[config.mk]
export PLATFORM = asap7
export DESIGN_NAME = turn_signal_conditioner
export DESIGN_NICKNAME = d
export VERILOG_FILES = /design/src/rtl/turn_signal_conditioner_pkg.sv /design/src/rtl/turn_signal_conditioner_debounce_channel.sv /design/src/rtl/turn_signal_conditioner.sv
export SDC_FILE = /design/constraint.sdc
export NUM_CORES = 1
export LEC_CHECK = 0
export BUFFER_PORTS_ARGS = -buffer_cell BUFx2_ASAP7_75t_R
export CELL_PAD_IN_SITES_DETAIL_PLACEMENT = 2
export CELL_PAD_IN_SITES_GLOBAL_PLACEMENT = 2
export CORE_AREA = 1 1 9.1 17.3
export CORNER = BC
export DETAILED_ROUTE_END_ITERATION = 8
export DIE_AREA = 0 0 10.1 18.3
export PLACE_DENSITY_LB_ADDON = 0.1
export SLEW_MARGIN = 20
export SYNTH_ARGS = -nofsm -noshare
export SYNTH_HDL_FRONTEND = slang
export SYNTH_HIERARCHICAL = 1
export SYNTH_MINIMUM_KEEP_SIZE = 0
export SYNTH_SLANG_ARGS = --single-unit
[constraint.sdc]
# times in ps, capacitances in fF
create_clock -name clk -period 210 [get_ports clk]
set_input_delay 42 -clock clk [delete_from_list [all_inputs] [get_ports clk]]
set_output_delay 42 -clock clk [all_outputs]
set_load 0.5 [all_outputs]
[src/rtl/turn_signal_conditioner_pkg.sv]
// Shared constants for the turn-signal input conditioner and the tail-light sequencer.
// Debounce and step periods are derived from the system clock frequency.
package turn_signal_conditioner_pkg;

  localparam int unsigned CLK_FREQ_HZ  = 50_000_000;
  localparam int unsigned DEBOUNCE_MS  = 5;
  localparam int unsigned STEP_RATE_HZ = 4;

  localparam int unsigned DEFAULT_DEBOUNCE_CYCLES = CLK_FREQ_HZ / 1000 * DEBOUNCE_MS;
  localparam int unsigned DEFAULT_TICK_CYCLES     = CLK_FREQ_HZ / STEP_RATE_HZ;

  typedef struct packed {
    logic left;
    logic right;
  } request_t;

  // A request is only honoured while the opposite button is not also held.
  function automatic request_t exclusive_request(input logic db_l, input logic db_r);
    request_t req;
    req.left  = db_l & ~db_r;
    req.right = db_r & ~db_l;
    return req;
  endfunction

endpackage

[src/rtl/turn_signal_conditioner_debounce_channel.sv]
// One button channel: two-flop synchroniser followed by a consecutive-cycle debouncer.
// The stable level flips only after DEBOUNCE_CYCLES back-to-back disagreeing edges.
module debounce_channel
  import turn_signal_conditioner_pkg::*;
#(
  parameter int unsigned DEBOUNCE_CYCLES = DEFAULT_DEBOUNCE_CYCLES
) (
  input  logic clk,
  input  logic reset,
  input  logic btn_raw,
  output logic db
);

  localparam int unsigned     CNT_W    = $clog2(DEBOUNCE_CYCLES + 1);
  localparam logic [CNT_W-1:0] CNT_LAST = CNT_W'(DEBOUNCE_CYCLES - 1);

  logic             s1;
  logic             s2;
  logic [CNT_W-1:0] cnt;

  // NOTE: all state updates use non-blocking assignments so s1->s2->db sample
  // the previous-edge values regardless of statement order.
  always_ff @(posedge clk or negedge reset) begin
    if (!reset) begin
      s1  <= 1'b0;
      s2  <= 1'b0;
      db  <= 1'b0;
      cnt <= '0;
    end else begin
      s1 <= btn_raw;
      s2 <= s1;
      if (s2 == db) begin
        cnt <= '0;
      end else if (cnt == CNT_LAST) begin
        db  <= s2;
        cnt <= '0;
      end else begin
        cnt <= cnt + CNT_W'(1);
      end
    end
  end

endmodule

[src/rtl/turn_signal_conditioner.sv]
// Conditions raw left/right turn buttons into exclusive levels, press pulses and
// a step_tick that paces the downstream tail-light sequencer.
module turn_signal_conditioner
  import turn_signal_conditioner_pkg::*;
#(
  parameter int unsigned DEBOUNCE_CYCLES = DEFAULT_DEBOUNCE_CYCLES,
  parameter int unsigned TICK_CYCLES     = DEFAULT_TICK_CYCLES
) (
  input  logic clk,
  input  logic reset,
  input  logic btn_left_raw,
  input  logic btn_right_raw,
  output logic left,
  output logic right,
  output logic left_press,
  output logic right_press,
  output logic step_tick
);

  localparam int unsigned      TCNT_W    = $clog2(TICK_CYCLES);
  localparam logic [TCNT_W-1:0] TCNT_LAST = TCNT_W'(TICK_CYCLES - 1);

  logic              db_l;
  logic              db_r;
  logic              left_q;
  logic              right_q;
  logic [TCNT_W-1:0] tcnt;
  request_t          req;
  logic              any_press;

  debounce_channel #(.DEBOUNCE_CYCLES(DEBOUNCE_CYCLES)) u_left (
    .clk     (clk),
    .reset   (reset),
    .btn_raw (btn_left_raw),
    .db      (db_l)
  );

  debounce_channel #(.DEBOUNCE_CYCLES(DEBOUNCE_CYCLES)) u_right (
    .clk     (clk),
    .reset   (reset),
    .btn_raw (btn_right_raw),
    .db      (db_r)
  );

  assign req         = exclusive_request(db_l, db_r);
  assign left        = req.left;
  assign right       = req.right;
  assign left_press  = left & ~left_q;
  assign right_press = right & ~right_q;
  assign any_press   = left_press | right_press;

  // A press wins over a coincident tick and restarts the period, so the
  // sequencer's first step lands a full period after the press.
  assign step_tick = (tcnt == TCNT_LAST) & ~any_press;

  always_ff @(posedge clk or negedge reset) begin
    if (!reset) begin
      left_q  <= 1'b0;
      right_q <= 1'b0;
      tcnt    <= '0;
    end else begin
      left_q  <= left;
      right_q <= right;
      if (any_press || tcnt == TCNT_LAST) begin
        tcnt <= '0;
      end else begin
        tcnt <= tcnt + TCNT_W'(1);
      end
    end
  end

endmodule

### Yosys cells after proc, flatten, opt, wreduce, memory -nomap -nowiden

Index checks and enable logic that the tools add are counted.

* bits in registers: 68
* output and inout bits: 5
* input port bits: 4
* logic and storage cells: 40

* $add $sub $neg: 3
* equality and inequality tests: 5
* bitwise logic cells: 13
* mux-type cells: 5
* reductions and logical operators: 3

Operators by type and width (number)
* two-way mux 18 bit: 4
* adder 18 x 1 -> 18 bit (second input constant): 2
* == test 18 bit (second input constant): 2
* adder 24 x 1 -> 24 bit (second input constant): 1
* == test 24 bit (second input constant): 1
* two-way mux 24 bit: 1
* inverter 1 bit: 7
* bitwise AND 1 bit: 5
* AND reduction 2 bit: 2
* == test 1 bit: 2
* logical OR 1 bit: 1
* OR 1 bit: 1

### Longest topological paths before layout

Gate-level depths: netlist (run 1).

* depth in word-level cells: 6
* gate-level depth with buffers: 7
* mapped depth without buffers: 6

### Hierarchy

The synthesis (run 1) kept the hierarchy.

Modules (own cells, without submodules)
* debounce_channel: instances 2, area an instance 15.834 sq um, sequential area each 7.961 sq um, cells each 98
* turn_signal_conditioner: instances 1, area an instance 18.939 sq um, sequential area each 9.856 sq um, cells each 119

### Worst setup path before layout (run 1)

No wires, ideal clock.

* path kind: reg2reg
* start: register tcnt[0]
* end: register tcnt[15]
* slack: -12.9 ps
* required time: 195.4 ps
* library setup time: 14.6 ps
* arrival: 208.3 ps
* stages on the path, launching flop included: 8
* clock period less this slack: 222.9 ps
* path through: DFFASRHQNx1 -> OR5x1 -> BUFx3 -> OR3x1 -> BUFx6f -> OR3x2 -> XOR2x2 -> AND2x2

* cells in the longest elaborated chain, start to end: 3
* elaborated cells between the ends (all ways): 4
* classes of those cells: 1 x add/sub; 1 x eq/ne; 1 x mux; 1 x reduce/logical

Ends and longest elaborated chain
* start, declared: line turn_signal_conditioner.sv:27 `logic [TCNT_W-1:0] tcnt;`
* start signal, assigned: line turn_signal_conditioner.sv:67 `tcnt <= tcnt + TCNT_W'(1);`
* branches (longest 2 deep; another with adder 24 x 1 -> 24 bit)
* two-way mux 24 bit (*): line turn_signal_conditioner.sv:64 `if (any_press || tcnt == TCNT_LAST) begin`

Every way passes the cells marked *.
A chain may end at the register's enable or synchronous reset.

### Worst setup path after layout (run 1)

* start: register tcnt[7]
* end: output port step_tick

* cells in the longest elaborated chain, start to end: 2

Ends and longest elaborated chain
* == test 24 bit: line turn_signal_conditioner.sv:54 `assign step_tick = (tcnt == TCNT_LAST) & ~any_press;`
* bitwise AND 1 bit: line turn_signal_conditioner.sv:54
* end, declared: line turn_signal_conditioner.sv:17 `output logic step_tick`

Every way passes these cells.

==> results of run 1 <==
-- Yosys cell counts (all sizes together) --
cell type,count
TIEHI,3
XOR2,11
OAI21,21
OR4,22
NOR2,6
OR3,30
DFFASRHQN,68
NAND3,2
NAND2,26
AND4,3
OA21,2
BUF,13
AND3,44
OR2,10
OA31,2
OA211,6
OR5,8
AND5,1
NOR3,3
AO31,2
XNOR2,2
AND2,15
AOI21,2
INV,13
-- final cells by class --
type	instances	area (um^2)	area share (%)
clock inverter	1	0.0875	0.140
inverter	13	0.569	0.908
timing repair buffer	54	4.71	7.52
clock buffer	15	2.14	3.42
tap	120	3.50	5.59
tie	68	2.97	4.75
multi-input combinational	218	22.8	36.5
sequential	68	25.8	41.2
-- cell usage in the layout (no fill, tap or decap), drive strengths merged, types with 8 or more instances in the layout --
master | netlist | final
OR3 | 30 | 30
AND3 | 44 | 44
DFFASRHQN | 68 | 68
TIEHI | 3 | 68
OR5 | 8 | 8
BUF | 13 | 69
OAI21 | 21 | 21
OR4 | 22 | 22
NAND2 | 26 | 26
INV | 13 | 14
AND2 | 15 | 15
OR2 | 10 | 10
XOR2 | 11 | 11
-- final timing paths --
check	start	end	slack, ps	cells after the start
max	tcnt[7]$_DFF_PN0_	step_tick	-23	5
min	reset	u_left/cnt[6]$_DFF_PN0_	6	1
max reg2reg	tcnt[7]$_DFF_PN0_	tcnt[2]$_DFF_PN0_	-14	9
min reg2reg	u_right/s1$_DFF_PN0_	u_right/s2$_DFF_PN0_	32	1
max in group asynchronous	reset	u_right/cnt[13]$_DFF_PN0_	139	2
min in group clk	btn_left_raw	u_left/s1$_DFF_PN0_	6	2
-- repair_timing --
action	4_1_cts	5_1_grt
setup buffers	7	3
pin swaps	11	3
gates cloned	0	0
endpoints found under the hold margin	2	0
gates resized for setup	4	0
hold buffers	2	0
setup endpoints to repair	11	18
-- power breakdown --
group	total, mW	switching (mW)	internal [mW]
Combinational	0.0499	0.0343	0.0156
Clock	0.437	0.173	0.264
Sequential	0.292	0.00352	0.288
Total	0.779	0.211	0.568
-- state kept, by name (all words and copies together) (netlist names) --
name,cells
u_left/s2,1
u_right/s2,1
u_right/s1,1
u_left/s1,1
tcnt,24
u_left/cnt,18
u_right/cnt,18
u_right/db,1
right_q,1
u_left/db,1
left_q,1
-- layer usage --
| metal | GRT usage, % | vias up | part of all wire, % |
|---|---|---|---|
| M7 | 0 | - | 0 |
| M6 | 0 | 0 | 0 |
| M5 | 2.08 | 0 | 1.8 |
| M4 | 1.60 | 16 | 3.3 |
| M3 | 14.8 | 80 | 55 |
| M2 | 15.9 | 2045 | 40 |
| M1 | - | 1286 | - |
-- metrics by stage --
| step | setup TNS, ps | power (mW) | cell area [um^2] |
|---|---|---|---|
| after detailed placement | -29.2 | 0.348 | 59.2 |
| after floorplan | -27.4 | 0.330 | 53.5 |
| after global placement | -15.3 | 0.347 | 59.2 |
| final | -135 | 0.779 | 62.6 |
| after CTS | -49.0 | 0.784 | 62.3 |
| after global routing | -238 | 0.804 | 62.6 |
-- kinds of logic (layout without fill, tap and decap cells) --
kind of cell | after synthesis | in the layout | synth area share (%)
other cells | 3 | 68 | 0.259
simple gates | 170 | 170 | 32.1
flops | 68 | 68 | 50.9
xor+xnor | 13 | 13 | 4.12
compound gates | 35 | 35 | 8.87
buf+inv | 26 | 83 | 3.75
==> out/qor.csv, run 1 <==
stage;metric;value;unit
finish;Area Growth Syn to Fin;23.7;%
timing;endpoints failing setup;14;
finish;Nets;436;
global_route;all-layer global routing usage;7.05;%
drt;routed vias;3427;
floorplan;Die Span X;10.1;um
finish;final core occ;48.0;%
timing;period utilisation layout;111;%
clocking;Max H-tree Level;3;
timing;clk_skew;3.73;ps
floorplan;initial core utilization;38.8;%
finish;fin cells;557;
placement;DP HPWL;739;um
setup_path;cell family with most CP delay;simple AND/OR/NAND/NOR gates;
drt;# DRC;0;
timing;final hold violation count;0;
drt;first-pass iteration count of the detailed router;2;
setup_path;worst-path fanout max;3;
setup_path;WP data required;168;ps
setup_path;CP max stage delay;48;ps
finish;Layout fillers;817;
floorplan;IO Count;9;
yosys;Yosys top cell by area;DFFASRHQNx1;
drt;DR WL/cell;1.84;um
drt;initial drt markers;49;
power;Max IR drop VDD;2930;uV
yosys;#FFs+latches synth;68;
global_route;vias in the first global route;3378;
yosys;largest cells by area after synthesis;DFFASRHQNx1 (51%), AND3x1 (6.9%), OAI21x1 (4.8%);
yosys;Mapped Area;50.6;um^2
drt;Vias/cell;6.15;
drt;M3 wire len;565;um
drt;M2 WL;405;um
timing;actual slew at the worst max-slew pin;80.5;ps
yosys;Post-Syn Instances;315;
power;PwrDens;12400;mW/mm^2
clocking;clk slew on worst S/H paths;18;ps
timing;Tmin final;233;ps
setup_path;Worst Setup End Kind;output port;
timing;setup ws final;-22.7;ps
timing;unrepaired setup endpoints after global routing;true;
run;max cap viols;0;
placement;dpl cells;529;
clocking;CTS tree;done;
power;leakage;32.0;nW
finish;share of post-route cells with drive strength above 1;31.4;%
timing;Slew HR;74.8;%
floorplan;Rows;60;
yosys;share of the synthesized area in the top cell type;50.9;%
global_route;largest net degree at the start of global routing;36;
yosys;sequential-to-total area share from yosys stat;50.9;%
timing;Final Max Tran Viols;0;
floorplan;Die Span Y;18.3;um
global_route;first-pass GRT wire length;1.67;mm
floorplan;area of the core;130;um^2
drt;M4 wire len;34;um
setup_path;critical path cell sequence;BUFx3 -> AND3x1 -> AND5x1 -> AND3x1 -> BUFx3;
clocking;Inserted Clock Buffers;9;
drt;WL final;1.02;mm
run_status;status;finished with violations;
yosys;distinct cell type count after synthesis;31;
setup_path;slowest CP cell;DFFASRHQNx1;
finish;diode count;0;
timing;Max Fclk;4300;MHz
clocking;# clock sinks;68;
yosys;Avg Cell Area, Syn;0.161;um^2
drt;DRT antenna net count;0;
setup_path;startpoint type of the worst setup path;flop;
placement;Routability Congestion;0.516;
clocking;CTS max path bufs;2;
clocking;Root Driver;BUFx4;
floorplan;die area;185;um^2
hold_path;Min-Delay Path Class;input port to asynchronous set/reset pin;
clocking;Clock Latency Late Sink;47;ps
global_route;grt ovf;0;
timing;WHS;5.89;ps
setup_path;Crit Path Class;flop to output port;
setup_path;Worst EP arrival;191;ps
run_status;failing checks;negative setup slack;
yosys;YS warnings;34;
setup_path;Buf/Inv on CP;2;
placement;number of port buffers;8;
placement;Place WS;-9.10;ps
(Power assumes the default switching activity.)
==> run 2: changes to the inputs <==
ABC_AREA = 1   (was unset)
CORE_AREA = 1 1 9.9 18.9   (was 1 1 9.1 17.3)
DIE_AREA = 0 0 10.9 19.9   (was 0 0 10.1 18.3)
SETUP_SLACK_MARGIN = 5.0   (was unset)
==> run 2 against run 1 <==
  * The flow still finishes with violations (negative setup slack)
  * Fmax rose by 4.9%
  * Sequential cell count did not move
  * Non-clock buffer count rose by 4
  * Via count rose by 9.8%
  * Synthesized cell count rose by 34%
  * Critical endpoint unchanged
  * Wire length rose by 8.9%
==> out/qor.csv, run 2 <==
stage;metric;value;unit;change
run_status;status;finished with violations;;
run_status;failing checks;negative setup slack;;
power;P_sw;0.205;mW;-2.8%
clocking;CTS max path bufs;2;;unchanged
drt;# DRC;0;;unchanged
setup_path;RR Startpoint;tcnt[5]$_DFF_PN0_;;
yosys;Top FF cell, synth;DFFASRHQNx1;;
floorplan;Die Span X;10.9;um;+7.9%
yosys;share of the synthesized area in the top cell type;43.1;%;-7.8 points
finish;Most flops, register;tcnt;;
yosys;YS warnings;34;;unchanged
drt;Vias/cell;5.46;;-11%
drt;WL final;1.11;mm;+8.9%
floorplan;IO Count;9;;unchanged
yosys;Yosys top cell by area;DFFASRHQNx1;;
timing;setup ws final;-11.9;ps;+10.8 ps
drt;first-pass iteration count of the detailed router;2;;unchanged
placement;Routability Congestion;0.540;;+4.8%
finish;biggest regs;tcnt (24), u_left/cnt (18), u_right/cnt (18);;
yosys;Post-Syn Instances;423;;+34%
setup_path;startpoint type of the worst setup path;flop;;
finish;share of post-route cells with drive strength above 1;26.2;%;-5.1 points
yosys;count leader, synth;NOR2x1;;
drt;initial drt markers;83;;+69%
floorplan;Rows;66;;+10%
timing;clk_skew;3.54;ps;-0.191 ps
clocking;Inserted Clock Buffers;9;;unchanged
run;max cap viols;0;;unchanged
setup_path;worst-path fanout max;4;;+1
finish;fin cells;689;;+24%
timing;Max Fclk;4510;MHz;+4.9%
global_route;first-pass GRT wire length;1.88;mm;+12%
finish;final core occ;46.3;%;-1.7 points
yosys;distinct cell type count after synthesis;27;;-13%
floorplan;Die Span Y;19.9;um;+8.7%
setup_path;r2r setup slk;19;ps;+33 ps
placement;DP HPWL;845;um;+14%
setup_path;Crit Path Class;flop to output port;;
clocking;Max H-tree Level;3;;unchanged
power;Gate power share;6.2;%;-0.2 points
yosys;Async SR Flop Fraction;100;%;unchanged
power;PwrDens;9910;mW/mm^2;-20%
floorplan;die area;217;um^2;+17%
drt;DRT antenna net count;0;;unchanged
power;Max IR drop VDD;2920;uV;-0.49%
placement;number of port buffers;8;;unchanged
global_route;all-layer global routing usage;6.83;%;-0.22 points
setup_path;Worst EP arrival;180;ps;-11 ps
yosys;Mapped Area;59.8;um^2;+18%
timing;endpoints failing setup;1;;-13
finish;commonest non-fill, non-tap cell in the layout;NOR2x1;;
yosys;top cells by instance count after synthesis;NOR2x1 (71), DFFASRHQNx1 (68), NAND2x1 (61);;
global_route;largest net degree at the start of global routing;23;;-36%
finish;Nets;557;;+28%
hold_path;Min-Delay Path Class;input port to asynchronous set/reset pin;;
timing;final hold violation count;0;;unchanged
floorplan;area of the core;158;um^2;+21%
finish;Finished Cell Area;73.1;um^2;+17%
finish;diode count;0;;unchanged
power;switching share of power;28.3;%;+1.2 points
global_route;vias in the first global route;3854;;+14%
finish;most frequent cells in the layout;NOR2x1 (70), DFFASRHQNx1 (68), TIEHIx1 (68);;
yosys;Avg Cell Area, Syn;0.141;um^2;-12%
yosys;#FFs+latches synth;68;;unchanged
clocking;Root Driver;BUFx4;;
clocking;clk slew on worst S/H paths;17;ps;about the same
yosys;sequential-to-total area share from yosys stat;43.1;%;-7.8 points
setup_path;WP data required;168;ps;about the same
timing;period utilisation layout;106;%;-5.1 points
drt;DR WL/cell;1.62;um;-12%
setup_path;Crit. Startpoint;u_left/db$_DFFE_PN0P_;;
power;sequential group share of total power;40.4;%;+3.0 points
clocking;# clock sinks;68;;unchanged
power;Clock power frac;53.4;%;-2.8 points
clocking;Clock Latency Late Sink;47;ps;about the same
placement;Cell Area, Placed;67.5;um^2;+14%
clocking;CTS tree;done;;
timing;Tmin final;222;ps;-10.8 ps
timing;Final Max Tran Viols;0;;unchanged
power;internal power;0.520;mW;-8.5%
global_route;grt ovf;0;;unchanged
finish;max reg flops;24;;unchanged
power;leakage;37.1;nW;+16%
finish;Area Growth Syn to Fin;22.3;%;
setup_path;Worst Setup End Kind;output port;;
timing;actual slew at the worst max-slew pin;76.2;ps;-4.31 ps
timing;unrepaired setup endpoints after global routing;true;;
timing;Slew HR;76.2;%;+1.3 points
placement;dpl cells;633;;+20%
floorplan;initial core utilization;37.9;%;-0.93 points
yosys;largest cells by area after synthesis;DFFASRHQNx1 (43%), NOR2x1 (10%), NAND2x1 (8.9%);;
drt;routed vias;3763;;+9.8%
==> run 2: cell types whose count changed in the layout (fill, tap and decap cells not counted), sizes merged, moves of 5 or more <==
cell and change:
AND3 -16, AO21 +11, NAND3 +12, AOI21 +19, INV +39, NOR2 +75
OAI21 -7, OR5 -8, NAND2 +42, OR3 -30, OA21 +8, OR2 -5
OR4 -19, OA211 -5
==> run 2: layout make-up <==
class                      count  area, um^2
tap                          132        3.85
multi-input combinational    295        31.1
fill                        1051        84.7
sequential                    68        25.8
inverter                      53        2.46
timing repair buffer          58        5.06
clock buffer                  15        1.88
tie                           68        2.97
==> run 2: critical path: stages, from the launching register on <==
cell and delay (ps):
DFFASRHQNx1 47, INVx2 11, INVx2 7, AND3x1 21, NOR2x1 10, INVx1 10, NOR3x1 9, BUFx3 14
==> run 2: logic make-up after synthesis <==
| logic type | after synthesis | synth area share, % |
|---|---|---|
| AND/OR/NAND/NOR | 223 | 37.6 |
| other | 3 | 0.219 |
| buffers and inverters | 57 | 4.75 |
| flip-flops | 68 | 43.1 |
| XOR/XNOR | 15 | 4.02 |
| AO/OA/AOI/OAI | 57 | 10.3 |
==> run 2: per-stage QoR <==
step | hold slack, ps | power [mW] | worst slack (ps) | TNS, ps
detailed placement | 32.6 | 0.345 | 18.5 | 0
floorplan | 25.1 | 0.327 | 28.7 | 0
global route | 0.582 | 0.752 | -22.6 | -22.6
finish | 3.78 | 0.725 | -11.9 | -11.9
CTS | 2.14 | 0.731 | -16.6 | -16.6
global placement | 31.5 | 0.344 | 19.0 | 0
==> run 2: layer usage <==
metal | GRT usage [%] | wire [um]
M2 | 15.2 | 473
M3 | 14.2 | 591
M4 | 1.26 | 26
M5 | 2.57 | 23
M6 | 0 | 0
M7 | 0 | 0
==> run 2: final timing paths <==
path                                             to  cells after the start
max                                       step_tick                      7
min                        u_right/cnt[5]$_DFF_PN0_                      1
max reg2reg                      tcnt[14]$_DFF_PN0_                      7
min reg2reg                    u_right/s2$_DFF_PN0_                      1
max in group asynchronous        tcnt[19]$_DFF_PN0_                      2
min in group clk               u_right/s1$_DFF_PN0_                      2
==> run 2: timing repair <==
item                       CTS  global route
setup buffers               28            10
pin swaps                    9             4
resized for setup            5             2
hold buffers                 2             1
hold endpoints to repair     2             1
setup endpoints to repair    3             1
==> run 2: power by group through the flow <==
stage / registers [mW] / logic (mW) / clock network, mW
2_1_floorplan: 0.301 / 0.0262 / 0
3_3_place_gp: 0.301 / 0.0435 / 0
3_5_place_dp: 0.301 / 0.0438 / 0
4_1_cts: 0.293 / 0.0446 / 0.394
5_1_grt: 0.293 / 0.0485 / 0.410
6_report: 0.293 / 0.0448 / 0.387
==> run 3: changes to the inputs <==
BUFFER_PORTS_ARGS = -buffer_cell BUFx4_ASAP7_75t_R   (was -buffer_cell BUFx2_ASAP7_75t_R)
==> run 3 against run 2 <==
  * The run still ends with negative setup slack unresolved
  * Wire length up 3.1%
  * Count of clock-buffer cells in the layout down 2
  * Die area unchanged
  * Sequential power about the same
  * Final area up 0.26%
  * Cell count up 0.15%
  * Power down 4.0%
  * Setup slack worse by 9.7 ps
  * Utilization up 0.12 points
  * Clock skew down 0.40 ps
  * Non-clock buffer count unchanged
==> out/qor.csv, run 3 (same netlist as run 2, synthesis figures left out) <==
stage;metric;value;unit;change
run_status;status;finished with violations;;
run_status;failing checks;negative setup slack;;
finish;register area;25.8;um^2;unchanged
timing;setup ws final;-21.6;ps;-9.69 ps
timing;Slew HR;72.6;%;-3.6 points
drt;WL final;1.15;mm;+3.1%
global_route;GR peak layer;M2;;
finish;Layout fillers;1042;;-0.86%
clocking;CTS tree;done;;
timing;period utilisation layout;110;%;+4.6 points
drt;routed vias;3812;;+1.3%
placement;DP HPWL;830;um;-1.8%
global_route;largest net degree at the start of global routing;36;;+57%
placement;Routability Congestion;0.533;;-1.4%
timing;clk_skew;3.14;ps;-0.399 ps
run;max cap viols;0;;unchanged
global_route;M4 Track Usage GR;1.28;%;+0.018 points
floorplan;IO Count;9;;unchanged
timing;actual slew at the worst max-slew pin;87.8;ps;+11.6 ps
finish;Finished Cell Area;73.3;um^2;+0.26%
setup_path;WP data required;168;ps;about the same
drt;# DRC;0;;unchanged
power;leakage;37.6;nW;+1.4%
power;Max IR drop VDD;3290;uV;+13%
setup_path;startpoint type of the worst setup path;flop;;
global_route;all-layer global routing usage;6.77;%;-0.059 points
timing;WHS;2.64;ps;-1.14 ps
finish;max reg flops;24;;unchanged
timing;final hold violation count;0;;unchanged
drt;DR WL/cell;1.66;um;+2.9%
finish;share of post-route cells with drive strength above 1;26.3;%;+0.13 points
drt;DRT antenna net count;0;;unchanged
setup_path;Worst EP arrival;190;ps;+10 ps
finish;Area Growth Syn to Fin;22.6;%;
finish;most frequent cells in the layout;NOR2x1 (70), DFFASRHQNx1 (68), TIEHIx1 (68);;
floorplan;Die Span X;10.9;um;unchanged
placement;number of port buffers;8;;unchanged
setup_path;Crit Path Class;flop to output port;;
clocking;Max H-tree Level;3;;unchanged
floorplan;die area;217;um^2;unchanged
clocking;Root Driver;BUFx4;;
global_route;M3 Usage GRT;14.2;%;about the same
timing;Tmin final;232;ps;+9.69 ps
floorplan;Die Span Y;19.9;um;unchanged
setup_path;Worst Setup End Kind;output port;;
finish;Most flops, register;tcnt;;
drt;Vias/cell;5.52;;+1.2%
clocking;# clock sinks;68;;unchanged
timing;endpoints failing setup;1;;unchanged
global_route;first-pass GRT wire length;1.87;mm;-0.27%
timing;unrepaired setup endpoints after global routing;true;;
floorplan;Rows;66;;unchanged
finish;Nets;557;;unchanged
hold_path;Min-Delay Path Class;input port to asynchronous set/reset pin;;
drt;first-pass iteration count of the detailed router;3;;+1
timing;Final Max Tran Viols;0;;unchanged
clocking;clk slew on worst S/H paths;17;ps;about the same
global_route;grt ovf;0;;unchanged
clocking;Clock Latency Late Sink;47;ps;about the same
finish;commonest non-fill, non-tap cell in the layout;NOR2x1;;
clocking;Inserted Clock Buffers;9;;unchanged
timing;Max Fclk;4320;MHz;-4.2%
global_route;vias in the first global route;3885;;+0.80%
drt;initial drt markers;72;;-13%
placement;Cell Area, Placed;67.9;um^2;+0.52%
finish;biggest regs;tcnt (24), u_left/cnt (18), u_right/cnt (18);;
finish;Multi-input gate area;31.1;um^2;unchanged
floorplan;initial core utilization;37.9;%;unchanged
finish;diode count;0;;unchanged
global_route;GRT M2 Usage;15.2;%;-0.059 points
power;PwrDens;9490;mW/mm^2;-4.2%
clocking;CTS max path bufs;2;;unchanged
setup_path;worst-path fanout max;3;;-1
floorplan;area of the core;158;um^2;unchanged
placement;Place WS;13.2;ps;-5.32 ps
==> run 3: layout make-up <==
class | instances | area share (%)
Timing Repair Buffer | 58 | 7.34
Multi-Input combinational cell | 295 | 42.4
Tap cell | 132 | 5.25
Clock inverter | 3 | 0.318
Tie cell | 68 | 4.06
Inverter | 53 | 3.36
Sequential cell | 68 | 35.2
Clock buffer | 13 | 2.07
==> run 3: final timing paths <==
| kind | slack [ps] | startpoint | depth (start not counted) | end |
|---|---|---|---|---|
| min in group clk | 9 | btn_left_raw | 2 | u_left/s1$_DFF_PN0_ |
| max | -22 | u_right/db$_DFFE_PN0P_ | 7 | step_tick |
| max reg2reg | 16 | u_right/db$_DFFE_PN0P_ | 9 | tcnt[10]$_DFF_PN0_ |
| min reg2reg | 32 | u_right/s1$_DFF_PN0_ | 1 | u_right/s2$_DFF_PN0_ |
| min | 3 | reset | 1 | u_right/cnt[1]$_DFF_PN0_ |
| max in group asynchronous | 154 | reset | 2 | tcnt[18]$_DFF_PN0_ |
==> run 3: worst max-delay path, stage by stage, from the launching register on <==
cell	delay (ps)
DFFASRHQNx1	47
INVx2	11
INVx2	9
AND3x1	24
NOR2x1	14
INVx1	11
NOR3x1	11
BUFx4f	15
==> run 3: report_power, final <==
part | internal, mW | switching [mW]
clock network | 0.180 | 0.180
registers | 0.287 | 0.00538
logic | 0.0114 | 0.0328
==> run 3: timing repair <==
| action | CTS | global route |
|---|---|---|
| pin swaps | 8 | 3 |
| hold buffers | 2 | 0 |
| endpoints found under the hold margin | 2 | 0 |
| gates resized for setup | 5 | 6 |
| setup buffers | 31 | 6 |
| setup endpoints to repair | 3 | 1 |
==> run 3: through the flow <==
step | total power [mW] | utilization [%] | setup TNS [ps] | cells
5_1_grt | 0.719 | 46.5 | -35.9 | 690
3_3_place_gp | 0.344 | 43.0 | 0 | 635
3_5_place_dp | 0.344 | 43.0 | 0 | 635
4_1_cts | 0.704 | 46.0 | -17.3 | 684
6_report | 0.696 | 46.5 | -21.6 | 690
2_1_floorplan | 0.327 | - | 0 | 488
==> run 3: metal layers <==
layer	wire (um)	vias to the layer above
M7	0	-
M6	0	0
M5	22	0
M4	31	13
M3	594	63
M2	500	2215
M1	-	1521
